===== config.mk =====
export PLATFORM = ihp-sg13g2
export DESIGN_NAME = expr_gen
export DESIGN_NICKNAME = d
export VERILOG_FILES = /design/src/rtl/expr_gen.sv
export SDC_FILE = /design/constraint.sdc
export NUM_CORES = 1
export LEC_CHECK = 0
export BUFFER_PORTS_ARGS = -buffer_cell sg13g2_buf_2
export CAP_MARGIN = 10
export CORE_ASPECT_RATIO = 0.9
export CORE_MARGIN = 22
export CORE_UTILIZATION = 55
export DETAILED_ROUTE_END_ITERATION = 7
export GPL_TIMING_DRIVEN = 0
export PLACE_DENSITY = 0.75
export SLEW_MARGIN = 20
export SYNTH_ARGS = -nofsm -noshare
export SYNTH_HDL_FRONTEND = slang
export SYNTH_SLANG_ARGS = --single-unit

===== constraint.sdc =====
create_clock -name clk -period 2.9 [get_ports clk]
set_input_delay 0.29 -clock clk [delete_from_list [all_inputs] [get_ports clk]]
set_output_delay 0.29 -clock clk [all_outputs]
set_load 0.05 [all_outputs]

===== src/rtl/expr_gen.sv =====
// expr_gen: emits a digit/operator ASCII expression one character per clock
// and evaluates it with '*' binding tighter than '+', modulo 2^W.
// Ports: clk/clr (async active-high reset); start, num_terms, digits, ops
//        (request, captured on acceptance); char/char_valid (character
//        stream); busy, done, err (status pulses); result (expression value).
// Latency: first character one cycle after the accepting edge, 2N cycles
// total including the done cycle. start is only honoured in IDLE or DONE and
// is otherwise dropped, so there is no backpressure on the stream.
module expr_gen #(
  parameter int MAXT = 8,
  parameter int W    = 16
) (
  input  logic              clk,
  input  logic              clr,
  input  logic              start,
  input  logic [3:0]        num_terms,
  input  logic [4*MAXT-1:0] digits,
  input  logic [MAXT-2:0]   ops,
  output logic [7:0]        char,
  output logic              char_valid,
  output logic              busy,
  output logic              done,
  output logic              err,
  output logic [W-1:0]      result
);

  typedef enum logic [2:0] {
    S_IDLE  = 3'd0,
    S_DIGIT = 3'd1,
    S_OP    = 3'd2,
    S_DONE  = 3'd3,
    S_FAIL  = 3'd4
  } state_t;

  localparam logic [3:0] MAXT_L = 4'(MAXT);

  // r_state names the character class currently on the outputs, and r_k
  // the term index of that character.
  state_t            r_state, w_state;
  logic [3:0]        r_k, w_k;
  logic [3:0]        r_n, w_n;
  logic [4*MAXT-1:0] r_digits, w_digits;
  logic [MAXT-1:0]   r_ops, w_ops;
  logic [W-1:0]      r_sum, w_sum;
  logic [W-1:0]      r_prod, w_prod;
  logic [7:0]        r_char, w_char;
  logic              r_char_valid, w_char_valid;
  logic              r_busy, w_busy;
  logic              r_done, w_done;
  logic              r_err, w_err;
  logic [W-1:0]      r_result, w_result;

  logic              w_bad_req;
  logic [3:0]        w_k_next;
  logic [3:0]        w_d_next;
  logic [MAXT-1:0]   w_ops_sh;
  logic              w_op_mul;

  function automatic logic [3:0] digit_at(input logic [4*MAXT-1:0] v,
                                          input logic [3:0] idx);
    logic [4*MAXT-1:0] s;
    s = v >> {idx, 2'b00};
    return s[3:0];
  endfunction

  // Request validation looks only at the digits that will actually be used.
  always_comb begin
    w_bad_req = (num_terms == 4'd0) || (num_terms > MAXT_L);
    for (int i = 0; i < MAXT; i++) begin
      if ((4'(i) < num_terms) && (digits[4*i +: 4] > 4'd9)) begin
        w_bad_req = 1'b1;
      end
    end
  end

  assign w_k_next = r_k + 4'd1;
  assign w_d_next = digit_at(r_digits, w_k_next);
  assign w_ops_sh = r_ops >> r_k;
  assign w_op_mul = w_ops_sh[0];

  // Each digit is folded into prod as it is emitted; a '+' closes the
  // current product term into sum. The first digit is folded at acceptance.
  always_comb begin
    w_state      = r_state;
    w_k          = r_k;
    w_n          = r_n;
    w_digits     = r_digits;
    w_ops        = r_ops;
    w_sum        = r_sum;
    w_prod       = r_prod;
    w_char       = r_char;
    w_char_valid = 1'b0;
    w_busy       = 1'b0;
    w_done       = 1'b0;
    w_err        = 1'b0;
    w_result     = r_result;

    case (r_state)
      S_IDLE, S_DONE: begin
        w_state = S_IDLE;
        if (start) begin
          if (w_bad_req) begin
            w_state = S_FAIL;
            w_err   = 1'b1;
          end else begin
            w_state      = S_DIGIT;
            w_k          = 4'd0;
            w_n          = num_terms;
            w_digits     = digits;
            w_ops        = {1'b0, ops};
            w_sum        = '0;
            w_prod       = W'(digits[3:0]);
            w_char       = 8'h30 + {4'h0, digits[3:0]};
            w_char_valid = 1'b1;
            w_busy       = 1'b1;
          end
        end
      end

      S_DIGIT: begin
        if (r_k == r_n - 4'd1) begin
          w_state  = S_DONE;
          w_done   = 1'b1;
          w_result = r_sum + r_prod;
        end else begin
          w_state      = S_OP;
          w_char       = w_op_mul ? 8'h2A : 8'h2B;
          w_char_valid = 1'b1;
          w_busy       = 1'b1;
          if (!w_op_mul) begin
            w_sum  = r_sum + r_prod;
            w_prod = W'(1);
          end
        end
      end

      S_OP: begin
        w_state      = S_DIGIT;
        w_k          = w_k_next;
        w_prod       = r_prod * W'(w_d_next);
        w_char       = 8'h30 + {4'h0, w_d_next};
        w_char_valid = 1'b1;
        w_busy       = 1'b1;
      end

      S_FAIL: begin
        w_state = S_IDLE;
      end

      default: begin
        w_state = S_IDLE;
      end
    endcase
  end

  always_ff @(posedge clk or posedge clr) begin
    if (clr) begin
      r_state      <= S_IDLE;
      r_k          <= '0;
      r_n          <= '0;
      r_digits     <= '0;
      r_ops        <= '0;
      r_sum        <= '0;
      r_prod       <= '0;
      r_char       <= '0;
      r_char_valid <= 1'b0;
      r_busy       <= 1'b0;
      r_done       <= 1'b0;
      r_err        <= 1'b0;
      r_result     <= '0;
    end else begin
      r_state      <= w_state;
      r_k          <= w_k;
      r_n          <= w_n;
      r_digits     <= w_digits;
      r_ops        <= w_ops;
      r_sum        <= w_sum;
      r_prod       <= w_prod;
      r_char       <= w_char;
      r_char_valid <= w_char_valid;
      r_busy       <= w_busy;
      r_done       <= w_done;
      r_err        <= w_err;
      r_result     <= w_result;
    end
  end

  assign char       = r_char;
  assign char_valid = r_char_valid;
  assign busy       = r_busy;
  assign done       = r_done;
  assign err        = r_err;
  assign result     = r_result;

endmodule


Word level (Yosys, flattened, before mapping)
Index checks and enable logic that the tools add are counted.
{"block": "word_totals", "register_bits": 109, "inputBits": 46, "output_inout_bits": 28, "word_cells": 106}
{"block": "op_classes", "order_cmp": 17, "add_sub_neg": 5, "n_eq_ne": 8, "n_mul": 1, "n_reduce_logical": 21, "muxes": 39, "n_bitwise": 1, "n_shift": 2}
{"cell": "two-way mux 16 bit", "n": 8}
{"cell": "one-hot mux 16 bit (3 select lines)", "n": 1}
{"cell": "greater-than comparator 4 bit, second input constant", "n": 9}
{"cell": "one-hot mux 16 bit (2 select lines)", "n": 1}
{"cell": ">> shifter 32 x 6 -> 4 bit", "n": 1}
{"cell": "two-way mux 8 bit", "n": 3}
{"cell": "one-hot mux 8 bit (3 select lines)", "n": 1}
{"cell": "two-way mux 1 bit", "n": 18}
{"cell": "adder 16 bit", "n": 1}
{"cell": "< comparator 3 x 4 -> 1 bit, first input constant", "n": 4}
{"cell": "multiplier 16 x 4 -> 16 bit", "n": 1}
{"cell": "adder 6 x 4 -> 7 bit, first input constant", "n": 2}
{"cell": "AND reduction 5 bit", "n": 2}
{"cell": "one-hot mux 3 bit (3 select lines)", "n": 1}
{"cell": "logical AND 1 bit", "n": 8}
{"cell": "< comparator 1 x 4 -> 1 bit, first input constant", "n": 2}
{"cell": "< comparator 2 x 4 -> 1 bit, first input constant", "n": 2}
{"cell": "two-way mux 4 bit", "n": 2}
{"cell": "!= test 2 bit, second input constant", "n": 4}
{"cell": "one-hot mux 4 bit (2 select lines)", "n": 1}
{"cell": ">> shifter 7 x 4 -> 1 bit", "n": 1}
{"cell": "== test 3 x 2 -> 1 bit, second input constant", "n": 2}
{"cell": "two-way mux 3 bit", "n": 2}
{"cell": "AND reduction 3 bit", "n": 2}
{"cell": "other kinds (14)", "n": 15}

Logic depth before layout (Yosys ltp)
Gate-level depths: netlist (run 1).
{"block": "logic_depth", "word_depth": 13, "depth_mapped": 21, "ltp_nobuf": 15}

Worst setup path before layout (run 1)
No wires, ideal clock.
{"block": "synth_timing", "path_type": "reg2reg", "startpoint": "reg r_k[1]", "endpoint": "reg r_prod[13]", "n_path_buf": 4, "t_arrival_ns": 2.405, "synth_period_minus_slack_ns": 2.532, "required_ns": 2.773, "setup_slack_ns": 0.368, "path_stages_with_launch": 20, "setup_time_ns": 0.127, "cell_sequence": "dfrbpq_1 buf_16 buf_16 mux2_1 a221oi_1 buf_8 or4_2 nand4_1 a21oi_1 xnor2_1 xnor2_1 inv_4 o21ai_1 nor2_1 a221oi_1 buf_4 nand3_1 a21o_2 xnor2_1 o21ai_1"}
{"block": "synth_between", "elab_chain_len": 4, "word_cells_on_any_way": 9, "classes_between": "1 x add/sub; 1 x mul; 3 x eq/ne; 2 x shift; 1 x mux; 1 x reduce/logical"}
{"element": "start, declared", "line": "40", "source": "logic [3:0] r_k, w_k;"}
{"element": "start signal, assigned", "line": "173", "source": "r_k <= w_k;"}
{"element": "adder 4 x 1 -> 4 bit", "line": "76", "source": "assign w_k_next = r_k + 4'd1;"}
{"element": ">> shifter 32 x 6 -> 4 bit", "line": "62", "source": "s = v >> {idx, 2'b00};"}
{"element": "multiplier 16 x 4 -> 16 bit", "line": "140", "source": "w_prod = r_prod * W'(w_d_next);"}
{"element": "one-hot mux 16 bit (3 select lines)", "line": "98", "source": "case (r_state)"}
{"element": "end signal, assigned", "line": "178", "source": "r_prod <= w_prod;"}
{"element": "end, declared", "line": "45", "source": "logic [W-1:0] r_prod, w_prod;"}
Parallel ways exist; a longest one is shown, timed or not.
A chain may end at the register's enable or synchronous reset.

Worst setup path after layout (run 1)
{"block": "layout_timing", "startpoint": "reg r_k[1]", "endpoint": "reg r_prod[15]"}
The elaborated chain is that of the path after synthesis.

==> flow_summary.yaml, run 1 <==
drt:
  wl_mm: 32.75
  drt_iter0_markers: 530
  via_per_inst: 6.410
  wire_per_inst_um: 26.93
  dr.pass1.iters: 4
  drc_errors: 0
  vias: 7795
  final_antenna_net_count: 0
worst_setup_path:
  cp-start-kind: "register"
  worstSetupPathType: "register to register"
  reg2regPathDepth: 23
  cp-end-kind: "register"
  worst_ep_required_time_ns: 3.09
  crit_arrival_ns: 3.12
  crit_fanout: 8
clocking:
  numCtsBuffers: 17
  clk_path_buf_depth: 2
  htreeDepth: 4
  cts_tree: "built"
  ctsRootBufferMaster: "buf_8"
  cts_hold_buf: 0
  clk_pin_slew_ns: 0.03
  clk_latency_ns: 0.31
  cts_num_sinks: 106
placement:
  place_congestion: 0.5330
  hpwl_mm: 25.25
  portBuffers: 71
  dp_cells: 1114
floorplan:
  row_count: 40
  die_x_um: 216.7
  die_h_um: 199.4
  die_area_sq_um: 43200
  nWellTaps: 0
  core_sq_um: 26050
  ios: 74
  start_util_pct: 56.64
timing:
  setup_tns_ns: -0.03319
  rsz0062_at_grt: "true"
  min_period_ns: 2.933
  slew_violations: 0
  fin_crit_sh_pct: 101.1
  tightest_slew_ns: 0.3070
  slew_headroom_pct: 87.75
  setup_violations: 1
  drv_fanout: 1
  fmax_ghz: 0.3409
  hold_viol: 0
  clock_skew_ns: 0.01534
  layout_setup_ws_ns: -0.03319
  holdWs_ns: 0.1788
global_routing:
  grt_pass1_vias: 7598
  grt_pass1_wl_mm: 49.91
  grt_use_total_pct: 9.866
  grt_overflow: 0
  grt_start_max_net_pins: 17
  antenna_found_initial: 0
status:
  status: "finished with violations"
  violations: "max-fanout violations, negative setup slack"
run:
  maxCapViolations: 0
layout:
  diodes: 0
  area_growth_pct: 19.24
  layout-drive-gt1-share_pct: 17.68
  final_core_util_pct: 67.53
  nets: 1258
  fin_cells: 1216
logic_synthesis:
  synth-seq-cells: 106
  synthTopCellsByArea: "dfrbpq_1 (35%), mux2_1 (8.7%), xnor2_1 (7.1%)"
  yosys.area.top_type: "dfrbpq_1"
  netlist_area_sq_um: 14760
  synthDistinctLibCells: 47
  synthCells: 976
  synth_ff_type: "dfrbpq_1"
  syn-mean-instance-area_sq_um: 15.12
  yosysWarningCount: 1
  synth_top_area_share_pct: 35.19
  seq_area_frac_synth_pct: 35.19
pwr:
  peakVddDrop_mv: 17.45
  p_per_area_nw_per_um2: 471.5
  p_leak_uw: 0.6518
hold_path:
  holdCritPathClass: "primary input to register"
  whs_path_depth: 2
==> final timing paths <==
check,slack [ns],to,from
worst max-delay path,-0.03,r_prod[15]$_DFFE_PP0P_,r_k[1]$_DFFE_PP0P_
worst min-delay path,0.18,r_ops[3]$_DFFE_PP0P_,ops[3]
worst max register to register,-0.03,r_prod[15]$_DFFE_PP0P_,r_k[1]$_DFFE_PP0P_
worst min register to register,0.29,char[5]$_DFFE_PP0P_,char[5]$_DFFE_PP0P_
max in group asynchronous,1.56,r_digits[10]$_DFFE_PP0P_,clr
min in group asynchronous,0.53,r_prod[10]$_DFFE_PP0P_,clr
==> per-layer routing <==
metal / vias up / track usage [%] / wire, um
Metal3: 302 / 16.18 / 14800
Metal1: 3940 / - / -
Metal4: 4 / 0.1251 / 1602
Metal5: - / 0 / 39
Metal2: 3549 / 24.14 / 16300
==> logic make-up after synthesis <==
logic type                after synthesis  synth area share (%)
other                                   1               0.04919
muxes                                  73                 9.124
and+or+nand+nor                       357                 21.75
DFF                                   106                 35.19
AOI/OAI and AO/OA                     220                 15.62
xor gates and xnor gates              100                 9.837
buffers and inverters                 119                 8.423
==> report_power, final <==
group	total (uW)	internal, uW	switching, uW
sequential	2910	2710	198
combinational	4120	1920	2200
clock	1270	832	438
==> registers in the layout, summed over array words and instances, names as in the netlist <==
register / cells
busy: 1
char: 6
done: 1
err: 1
r_digits: 32
r_k: 4
r_n: 4
r_ops: 7
r_prod: 16
r_state: 2
r_sum: 16
result: 16
==> cell type report <==
cell class                      instances  area, sq um
Fill cell                            1279         8459
Multi-Input combinational cell        750         8442
Sequential cell                       106         5195
Timing Repair Buffer                  218         1903
Buffer                                 76         1027
Clock buffer                           17        749.3
Inverter                               41        232.2
Clock inverter                          6        32.66
Tie cell                                2        14.52
==> metrics by stage <==
stage                     instance area [sq um]  worst slack (ns)  power (uW)
after floorplan                           14760            0.3682        5614
after global placement                    15410           -0.1598        6292
after detailed placement                  15890           -0.7792        6495
after CTS                                 17200          0.001552        8004
after global routing                      17600           -0.1361        8709
final                                     17600          -0.03319        8297
==> worst max-delay path: stages (launching register included) <==
cell	delay (ns)
dfrbpq_2	0.20
buf_16	0.08
buf_16	0.07
buf_16	0.07
mux2_1	0.13
a221oi_1	0.07
buf_2	0.11
buf_2	0.08
or4_1	0.25
buf_2	0.11
nand4_1	0.05
o21ai_1	0.08
a221oi_1	0.18
o21ai_1	0.14
or2_1	0.15
nand4_1	0.08
buf_1	0.10
a21oi_2	0.07
a221oi_1	0.18
buf_4	0.16
a22oi_1	0.08
nor4_2	0.17
xnor2_1	0.12
o21ai_1	0.06
==> cells in the mapped netlist, types with 2 or more instances <==
cell and instances:
buf_8 17, buf_1 43, nand3b_1 4, and2_1 29
nor2b_1 16, nor2_1 55, inv_1 39, xnor2_1 72
buf_2 10, buf_16 3, o21ai_1 92, dfrbpq_1 106
nand2_2 3, or3_1 7, a21oi_2 3, xor2_1 28
nand3_1 23, nor4_1 10, a22oi_1 26, nor2b_2 2
mux2_1 71, and3_1 2, a21oi_1 45, a221oi_1 27
nor3_1 20, or4_1 7, a21o_1 26, nand2_1 112
buf_4 5, or2_1 18, nand2b_1 15, or4_2 9
nand4_1 15, and4_1 2, nor4_2 2
==> cells in the final DEF (no fill, tap or decap), types with 10 or more instances in the layout <==
master,count
a21o_1,25
a21oi_1,38
a21oi_2,10
a221oi_1,27
a22oi_1,26
and2_1,26
buf_1,155
buf_16,20
buf_2,100
buf_4,12
buf_8,24
dfrbpq_1,105
inv_1,44
mux2_1,70
nand2_1,106
nand2b_1,14
nand3_1,23
nand4_1,15
nor2_1,52
nor2b_1,15
nor3_1,16
o21ai_1,92
or2_1,18
xnor2_1,72
xor2_1,28
==> what timing repair did <==
action	in CTS	in global routing
setup endpoints to repair	32	20
setup buffers	50	34
gates cloned	0	0
resized for setup	40	35
pin swaps	27	52
Power figures use the tool's default switching activity.
==> run 2, diff against run 1 <==
CORE_UTILIZATION = 30   (was 55)
PLACE_DENSITY = not set   (was 0.75)
clock period = 2.66 ns   (was 2.9 ns; I/O delays follow)
==> run 2 against run 1 <==
Net effect:
- the run still ends with max-fanout violations, negative setup slack unresolved
- clock power grew 12%
- count of clock-buffer cells in the layout stayed put
- sequential power rose by 8.9%
- design area grew 1.7%
- largest power group unchanged
- register-to-register slack worse by 0.37 ns
- clock skew decreased by 0.0021 ns
- total power grew 16%
==> flow_summary.yaml, run 2 (synthesized netlist as in run 1, its figures left out) <==
status:
  status: "finished with violations"
  violations: "max-fanout violations, negative setup slack"
placement:
  portBuffers: 71
  placed_cell_area_sq_um: 15890
  hpwl_mm: 26.76
  place_congestion: 0.4836
  dp_cells: 1115
layout:
  regMostFlops: "r_digits"
  final_common_cell: "buf_1"
  largest_reg_flops: 32
  layout_common_cells: "buf_1 (190), nand2_1 (106), dfrbpq_1 (105)"
  area_growth_pct: 21.28
  layout-drive-gt1-share_pct: 17.56
  diodes: 0
  fin_cells: 1253
  stdcell_area_sq_um: 17900
  nets: 1295
drt:
  wire_per_inst_um: 28.32
  metal4_length_mm: 2.046
  wl_metal2_mm: 17.59
  wl_mm: 35.48
  via_per_inst: 6.368
  drt_iter0_markers: 417
  vias: 7979
  final_antenna_net_count: 0
  dr.pass1.iters: 5
  drc_errors: 0
  dr_wl_metal3_mm: 15.84
timing:
  slew_violations: 0
  rsz0062_at_grt: "true"
  fin_crit_sh_pct: 115.3
  setup_tns_ns: -2.356
  holdWs_ns: 0.1548
  setup_violations: 9
  fmax_ghz: 0.3260
  tightest_slew_ns: 0.3191
  slew_headroom_pct: 87.27
  min_period_ns: 3.067
  layout_setup_ws_ns: -0.4072
  drv_fanout: 1
  hold_viol: 0
  clock_skew_ns: 0.01327
worst_setup_path:
  cp-start-kind: "register"
  cp-end-kind: "register"
  critical_path.top_delay_family: "buffers and inverters"
  critPathMaxStageDelay_ns: 0.22
  cp_slowest_cell: "a221oi_1"
  path_buf_inv: 19
  worst_ep_required_time_ns: 2.84
  crit_fanout: 8
  crit_arrival_ns: 3.25
  crit_path_frequent_cell: "buf_1"
  worstSetupPathType: "register to register"
pwr:
  comb_power_share_pct: 52.5
  total_power_uw: 9664
  internal_power_uw: 6272
  clkPwrFrac_pct: 14.7
  swShare_pct: 35.08
  p_sw_uw: 3390
  p_per_area_nw_per_um2: 540.0
  p_leak_uw: 2.027
  peakVddDrop_mv: 25.49
  seq_power_share_pct: 32.8
clocking:
  cts_hold_buf: 0
  numCtsBuffers: 17
  clk_pin_slew_ns: 0.03
  htreeDepth: 4
  clk_path_buf_depth: 2
  ctsRootBufferMaster: "buf_8"
  cts_num_sinks: 106
  cts_tree: "built"
  clk_latency_ns: 0.31
global_routing:
  antenna_found_initial: 0
  grt_start_max_net_pins: 17
  grt_pass1_vias: 7843
  grt_overflow: 0
  grt_use_total_pct: 6.448
  grt_pass1_wl_mm: 53.45
floorplan:
  die_area_sq_um: 70670
  die_h_um: 254.4
  row_count: 55
  nWellTaps: 0
  core_sq_um: 48500
  die_x_um: 277.8
  ios: 74
  start_util_pct: 30.43
hold_path:
  holdCritPathClass: "primary input to register"
run:
  maxCapViolations: 0
==> run 2: changes by cell type in the layout (fill, tap and decap cells not counted), moves of 2 or more <==
cell	previous run	this run
buf_2	100	104
nor2_2	4	6
buf_4	12	10
nor2_1	52	50
buf_1	155	190
==> run 2: final timing paths <==
path | from | to | slack [ns] | cells past startpoint
max in group asynchronous | clr | r_digits[11]$_DFFE_PP0P_ | 1.37 | 6
min in group asynchronous | clr | r_prod[11]$_DFFE_PP0P_ | 0.47 | 3
worst max-delay path | r_k[2]$_DFFE_PP0P_ | r_prod[5]$_DFFE_PP0P_ | -0.41 | 29
worst max register to register | r_k[2]$_DFFE_PP0P_ | r_prod[5]$_DFFE_PP0P_ | -0.41 | 29
worst min-delay path | ops[3] | r_ops[3]$_DFFE_PP0P_ | 0.15 | 2
worst min register to register | char[5]$_DFFE_PP0P_ | char[5]$_DFFE_PP0P_ | 0.28 | 1
==> run 2: layout make-up <==
class,count,area (sq um)
Buffer,75,1009
Multi-Input combinational cell,750,8461
Inverter,41,232.2
Sequential cell,106,5195
Clock buffer,17,749.3
Clock inverter,6,32.66
Tie cell,2,14.52
Timing Repair Buffer,256,2205
Fill cell,3071,30600
==> run 2: power groups by stage <==
stage / logic, uW / clock network (uW) / registers [uW]
2_1_floorplan: 2770 / 0 / 3350
3_3_place_gp: 3720 / 0 / 3200
3_5_place_dp: 3930 / 0 / 3190
4_1_cts: 4580 / 1440 / 3170
5_1_grt: 5460 / 1500 / 3220
6_report: 5080 / 1420 / 3170
==> run 2: layer usage <==
layer	vias to the layer above	global-route usage (%)	part of all wire [%]
Metal3	314	10.54	45
Metal5	-	0	0
Metal4	0	0.4316	5.8
Metal2	3643	15.35	50
Metal1	4022	-	-
==> run 2: per-stage QoR <==
stage,setup slack (ns),util [%]
after floorplan,0.1282,-
after global placement,-0.4519,31.77
after detailed placement,-1.055,32.77
after CTS,-0.2051,36.20
after global routing,-0.6007,36.90
final,-0.4072,36.90
==> run 2: repair_timing <==
action | in CTS | in global routing
setup buffers | 84 | 45
endpoints found under the setup margin | 40 | 29
pin swaps | 52 | 47
resized for setup | 62 | 22
==> run 2: worst register-to-register path, delay by kind of cell, from the launching register on <==
kind                      cells  stage delay (ns)
buffers and inverters        19             1.63
and+or+nand+nor               4             0.46
AOI/OAI and AO/OA             5             0.58
xor gates and xnor gates      1             0.11
DFF                           1             0.19
==> run 3, diff against run 2 <==
SLEW_MARGIN = 25   (was 20)
clock period = 3.6 ns   (was 2.66 ns; I/O delays follow)
==> run 3 against run 2 <==
Net effect:
- the flow finishes with violations (max-fanout violations)
- global-route usage fell by 0.29 points
- first-iteration DRC count down 12%
- sequential cell count unchanged
- sequential power down 26%
- critical endpoint is now r_prod[15]$_DFFE_PP0P_
- routed wire length is 6.7% lower
- critical path type unchanged
- worst hold slack gained 0.094 ns
- clock skew up 0.0026 ns
==> flow_summary.yaml, run 3 (synthesized netlist as in run 1, its figures left out) <==
hold_path:
  holdCritPathClass: "primary input to register"
  worstHoldStart: "ops[3]"
floorplan:
  ios: 74
  core_sq_um: 48500
  row_count: 55
  die_h_um: 254.4
  die_area_sq_um: 70670
  nWellTaps: 0
  start_util_pct: 30.43
  die_x_um: 277.8
placement:
  hpwl_mm: 26.76
  portBuffers: 71
  dp_cells: 1115
  place_congestion: 0.4836
clocking:
  cts_tree: "built"
  numCtsBuffers: 17
  clk_pin_slew_ns: 0.03
  clk_latency_ns: 0.31
  cts_hold_buf: 0
  cts_num_sinks: 106
  ctsRootBufferMaster: "buf_8"
  clk_path_buf_depth: 2
  htreeDepth: 4
timing:
  fmax_ghz: 0.3007
  rsz0062_at_grt: "false"
  min_period_ns: 3.326
  drv_fanout: 1
  tightest_slew_ns: 0.3957
  fin_crit_sh_pct: 92.38
  setup_violations: 0
  holdWs_ns: 0.2492
  clock_skew_ns: 0.01587
  slew_headroom_pct: 84.22
  hold_viol: 0
  slew_violations: 0
worst_setup_path:
  path_buf_inv: 9
  path_cells: "buf_16 -> buf_16 -> buf_2 -> buf_2 -> buf_2 -> mux2_1 -> nand2b_1 -> a21o_1 -> buf_1 -> nand2_2 -> buf_8 -> buf_1 -> a221oi_1 -> a21o_1 -> a221oi_1 -> and2_1 -> nor3_1 -> a21oi_1 -> a221oi_1 -> buf_4 -> a22oi_1 -> nor4_2 -> xnor2_1 -> o21ai_1"
  cp-start-kind: "register"
  worstSetupPathType: "register to register"
  crit_fanout: 8
  cp_slowest_cell: "dfrbpq_1"
  crit_start: "r_k[1]$_DFFE_PP0P_"
  crit_arrival_ns: 3.51
  r2r_start: "r_k[1]$_DFFE_PP0P_"
  cp-end-kind: "register"
  worst_ep_required_time_ns: 3.79
  critical_path.top_delay_family: "buffers and inverters"
  critPathMaxStageDelay_ns: 0.21
  regToRegSetupSlack_ns: 0.27
layout:
  layout_common_cells: "buf_1 (111), nand2_1 (111), dfrbpq_1 (106)"
  diodes: 0
  largest_reg_flops: 32
  area_growth_pct: 13.25
  fin_cells: 1141
  layout-drive-gt1-share_pct: 13.67
  regMostFlops: "r_digits"
  nets: 1183
global_routing:
  grt_pass1_wl_mm: 50.84
  grt_start_max_net_pins: 17
  grt_pass1_vias: 7459
  grt_overflow: 0
  grt_use_total_pct: 6.156
  antenna_found_initial: 0
pwr:
  p_per_area_nw_per_um2: 379.3
  p_sw_uw: 2187
  seq_power_share_pct: 36.9
  comb_power_share_pct: 46.5
  clkPwrFrac_pct: 16.6
  peakVddDrop_mv: 7.064
  p_leak_uw: 2.083
  swShare_pct: 34.51
  total_power_uw: 6338
  internal_power_uw: 4149
drt:
  wl_mm: 33.09
  dr.pass1.iters: 4
  drc_errors: 0
  wire_per_inst_um: 29.00
  drt_iter0_markers: 367
  final_antenna_net_count: 0
  vias: 7370
  via_per_inst: 6.459
status:
  violations: "max-fanout violations"
  status: "finished with violations"
run:
  maxCapViolations: 0
## run 3: timing repair
item / 4_1_cts / 5_1_grt
gates resized for setup: 1 / 3
setup buffers: 0 / 3
setup endpoints to repair: 4 / 15
## run 3: power groups by stage
stage / Combinational, uW / Clock (uW) / Sequential (uW)
after detailed placement: 2910 / 0 / 2360
final: 2950 / 1050 / 2340
after floorplan: 2050 / 0 / 2470
after CTS: 2920 / 1060 / 2340
after global placement: 2750 / 0 / 2360
after global routing: 3200 / 1110 / 2380
## run 3: routing by layer
layer | vias to the layer above | wire length, um | track usage (%)
Metal1 | 3792 | - | -
Metal2 | 3343 | 16350 | 14.43
Metal3 | 226 | 15200 | 10.32
Metal4 | 9 | 1484 | 0.3100
Metal5 | - | 49 | 0
## run 3: worst paths after layout
check                                      endpoint  cells past startpoint
max in group asynchronous  r_digits[11]$_DFFE_PP0P_                      6
min in group asynchronous    r_prod[11]$_DFFE_PP0P_                      3
min reg2reg                     char[5]$_DFFE_PP0P_                      1
max                          r_prod[15]$_DFFE_PP0P_                     24
min                            r_ops[3]$_DFFE_PP0P_                      2
max reg2reg                  r_prod[15]$_DFFE_PP0P_                     24
## run 3: per-stage QoR
stage / cell area (sq um) / worst slack, ns / utilization (%) / TNS [ns]
3_3_place_gp: 15410 / 0.3941 / 31.77 / 0
4_1_cts: 16680 / 0.005079 / 34.39 / 0
3_5_place_dp: 15890 / -0.1150 / 32.77 / -0.2911
6_report: 16710 / 0.2742 / 34.46 / 0
2_1_floorplan: 14760 / 1.068 / - / 0
5_1_grt: 16710 / 0.03573 / 34.46 / 0
## run 3: layout make-up
class,count,area (sq um)
fillers,3134,31790
multi-input cells,750,8324
flip-flops and latches,106,5193
repair buffers,141,1156
plain buffers,78,1012
clock buffers,17,749.3
inverters,41,230.4
clock inverters,6,32.66
tie cells,2,14.52
## run 3: worst reg2reg max path: stages, from the launching register on
cell and delay, ns:
dfrbpq_1 0.21, buf_16 0.10, buf_16 0.07, buf_2 0.13
buf_2 0.13, buf_2 0.16, mux2_1 0.19, nand2b_1 0.04
a21o_1 0.11, buf_1 0.13, nand2_2 0.12, buf_8 0.11
buf_1 0.18, a221oi_1 0.20, a21o_1 0.11, a221oi_1 0.05
and2_1 0.13, nor3_1 0.14, a21oi_1 0.15, a221oi_1 0.18
buf_4 0.15, a22oi_1 0.08, nor4_2 0.18, xnor2_1 0.12
o21ai_1 0.07
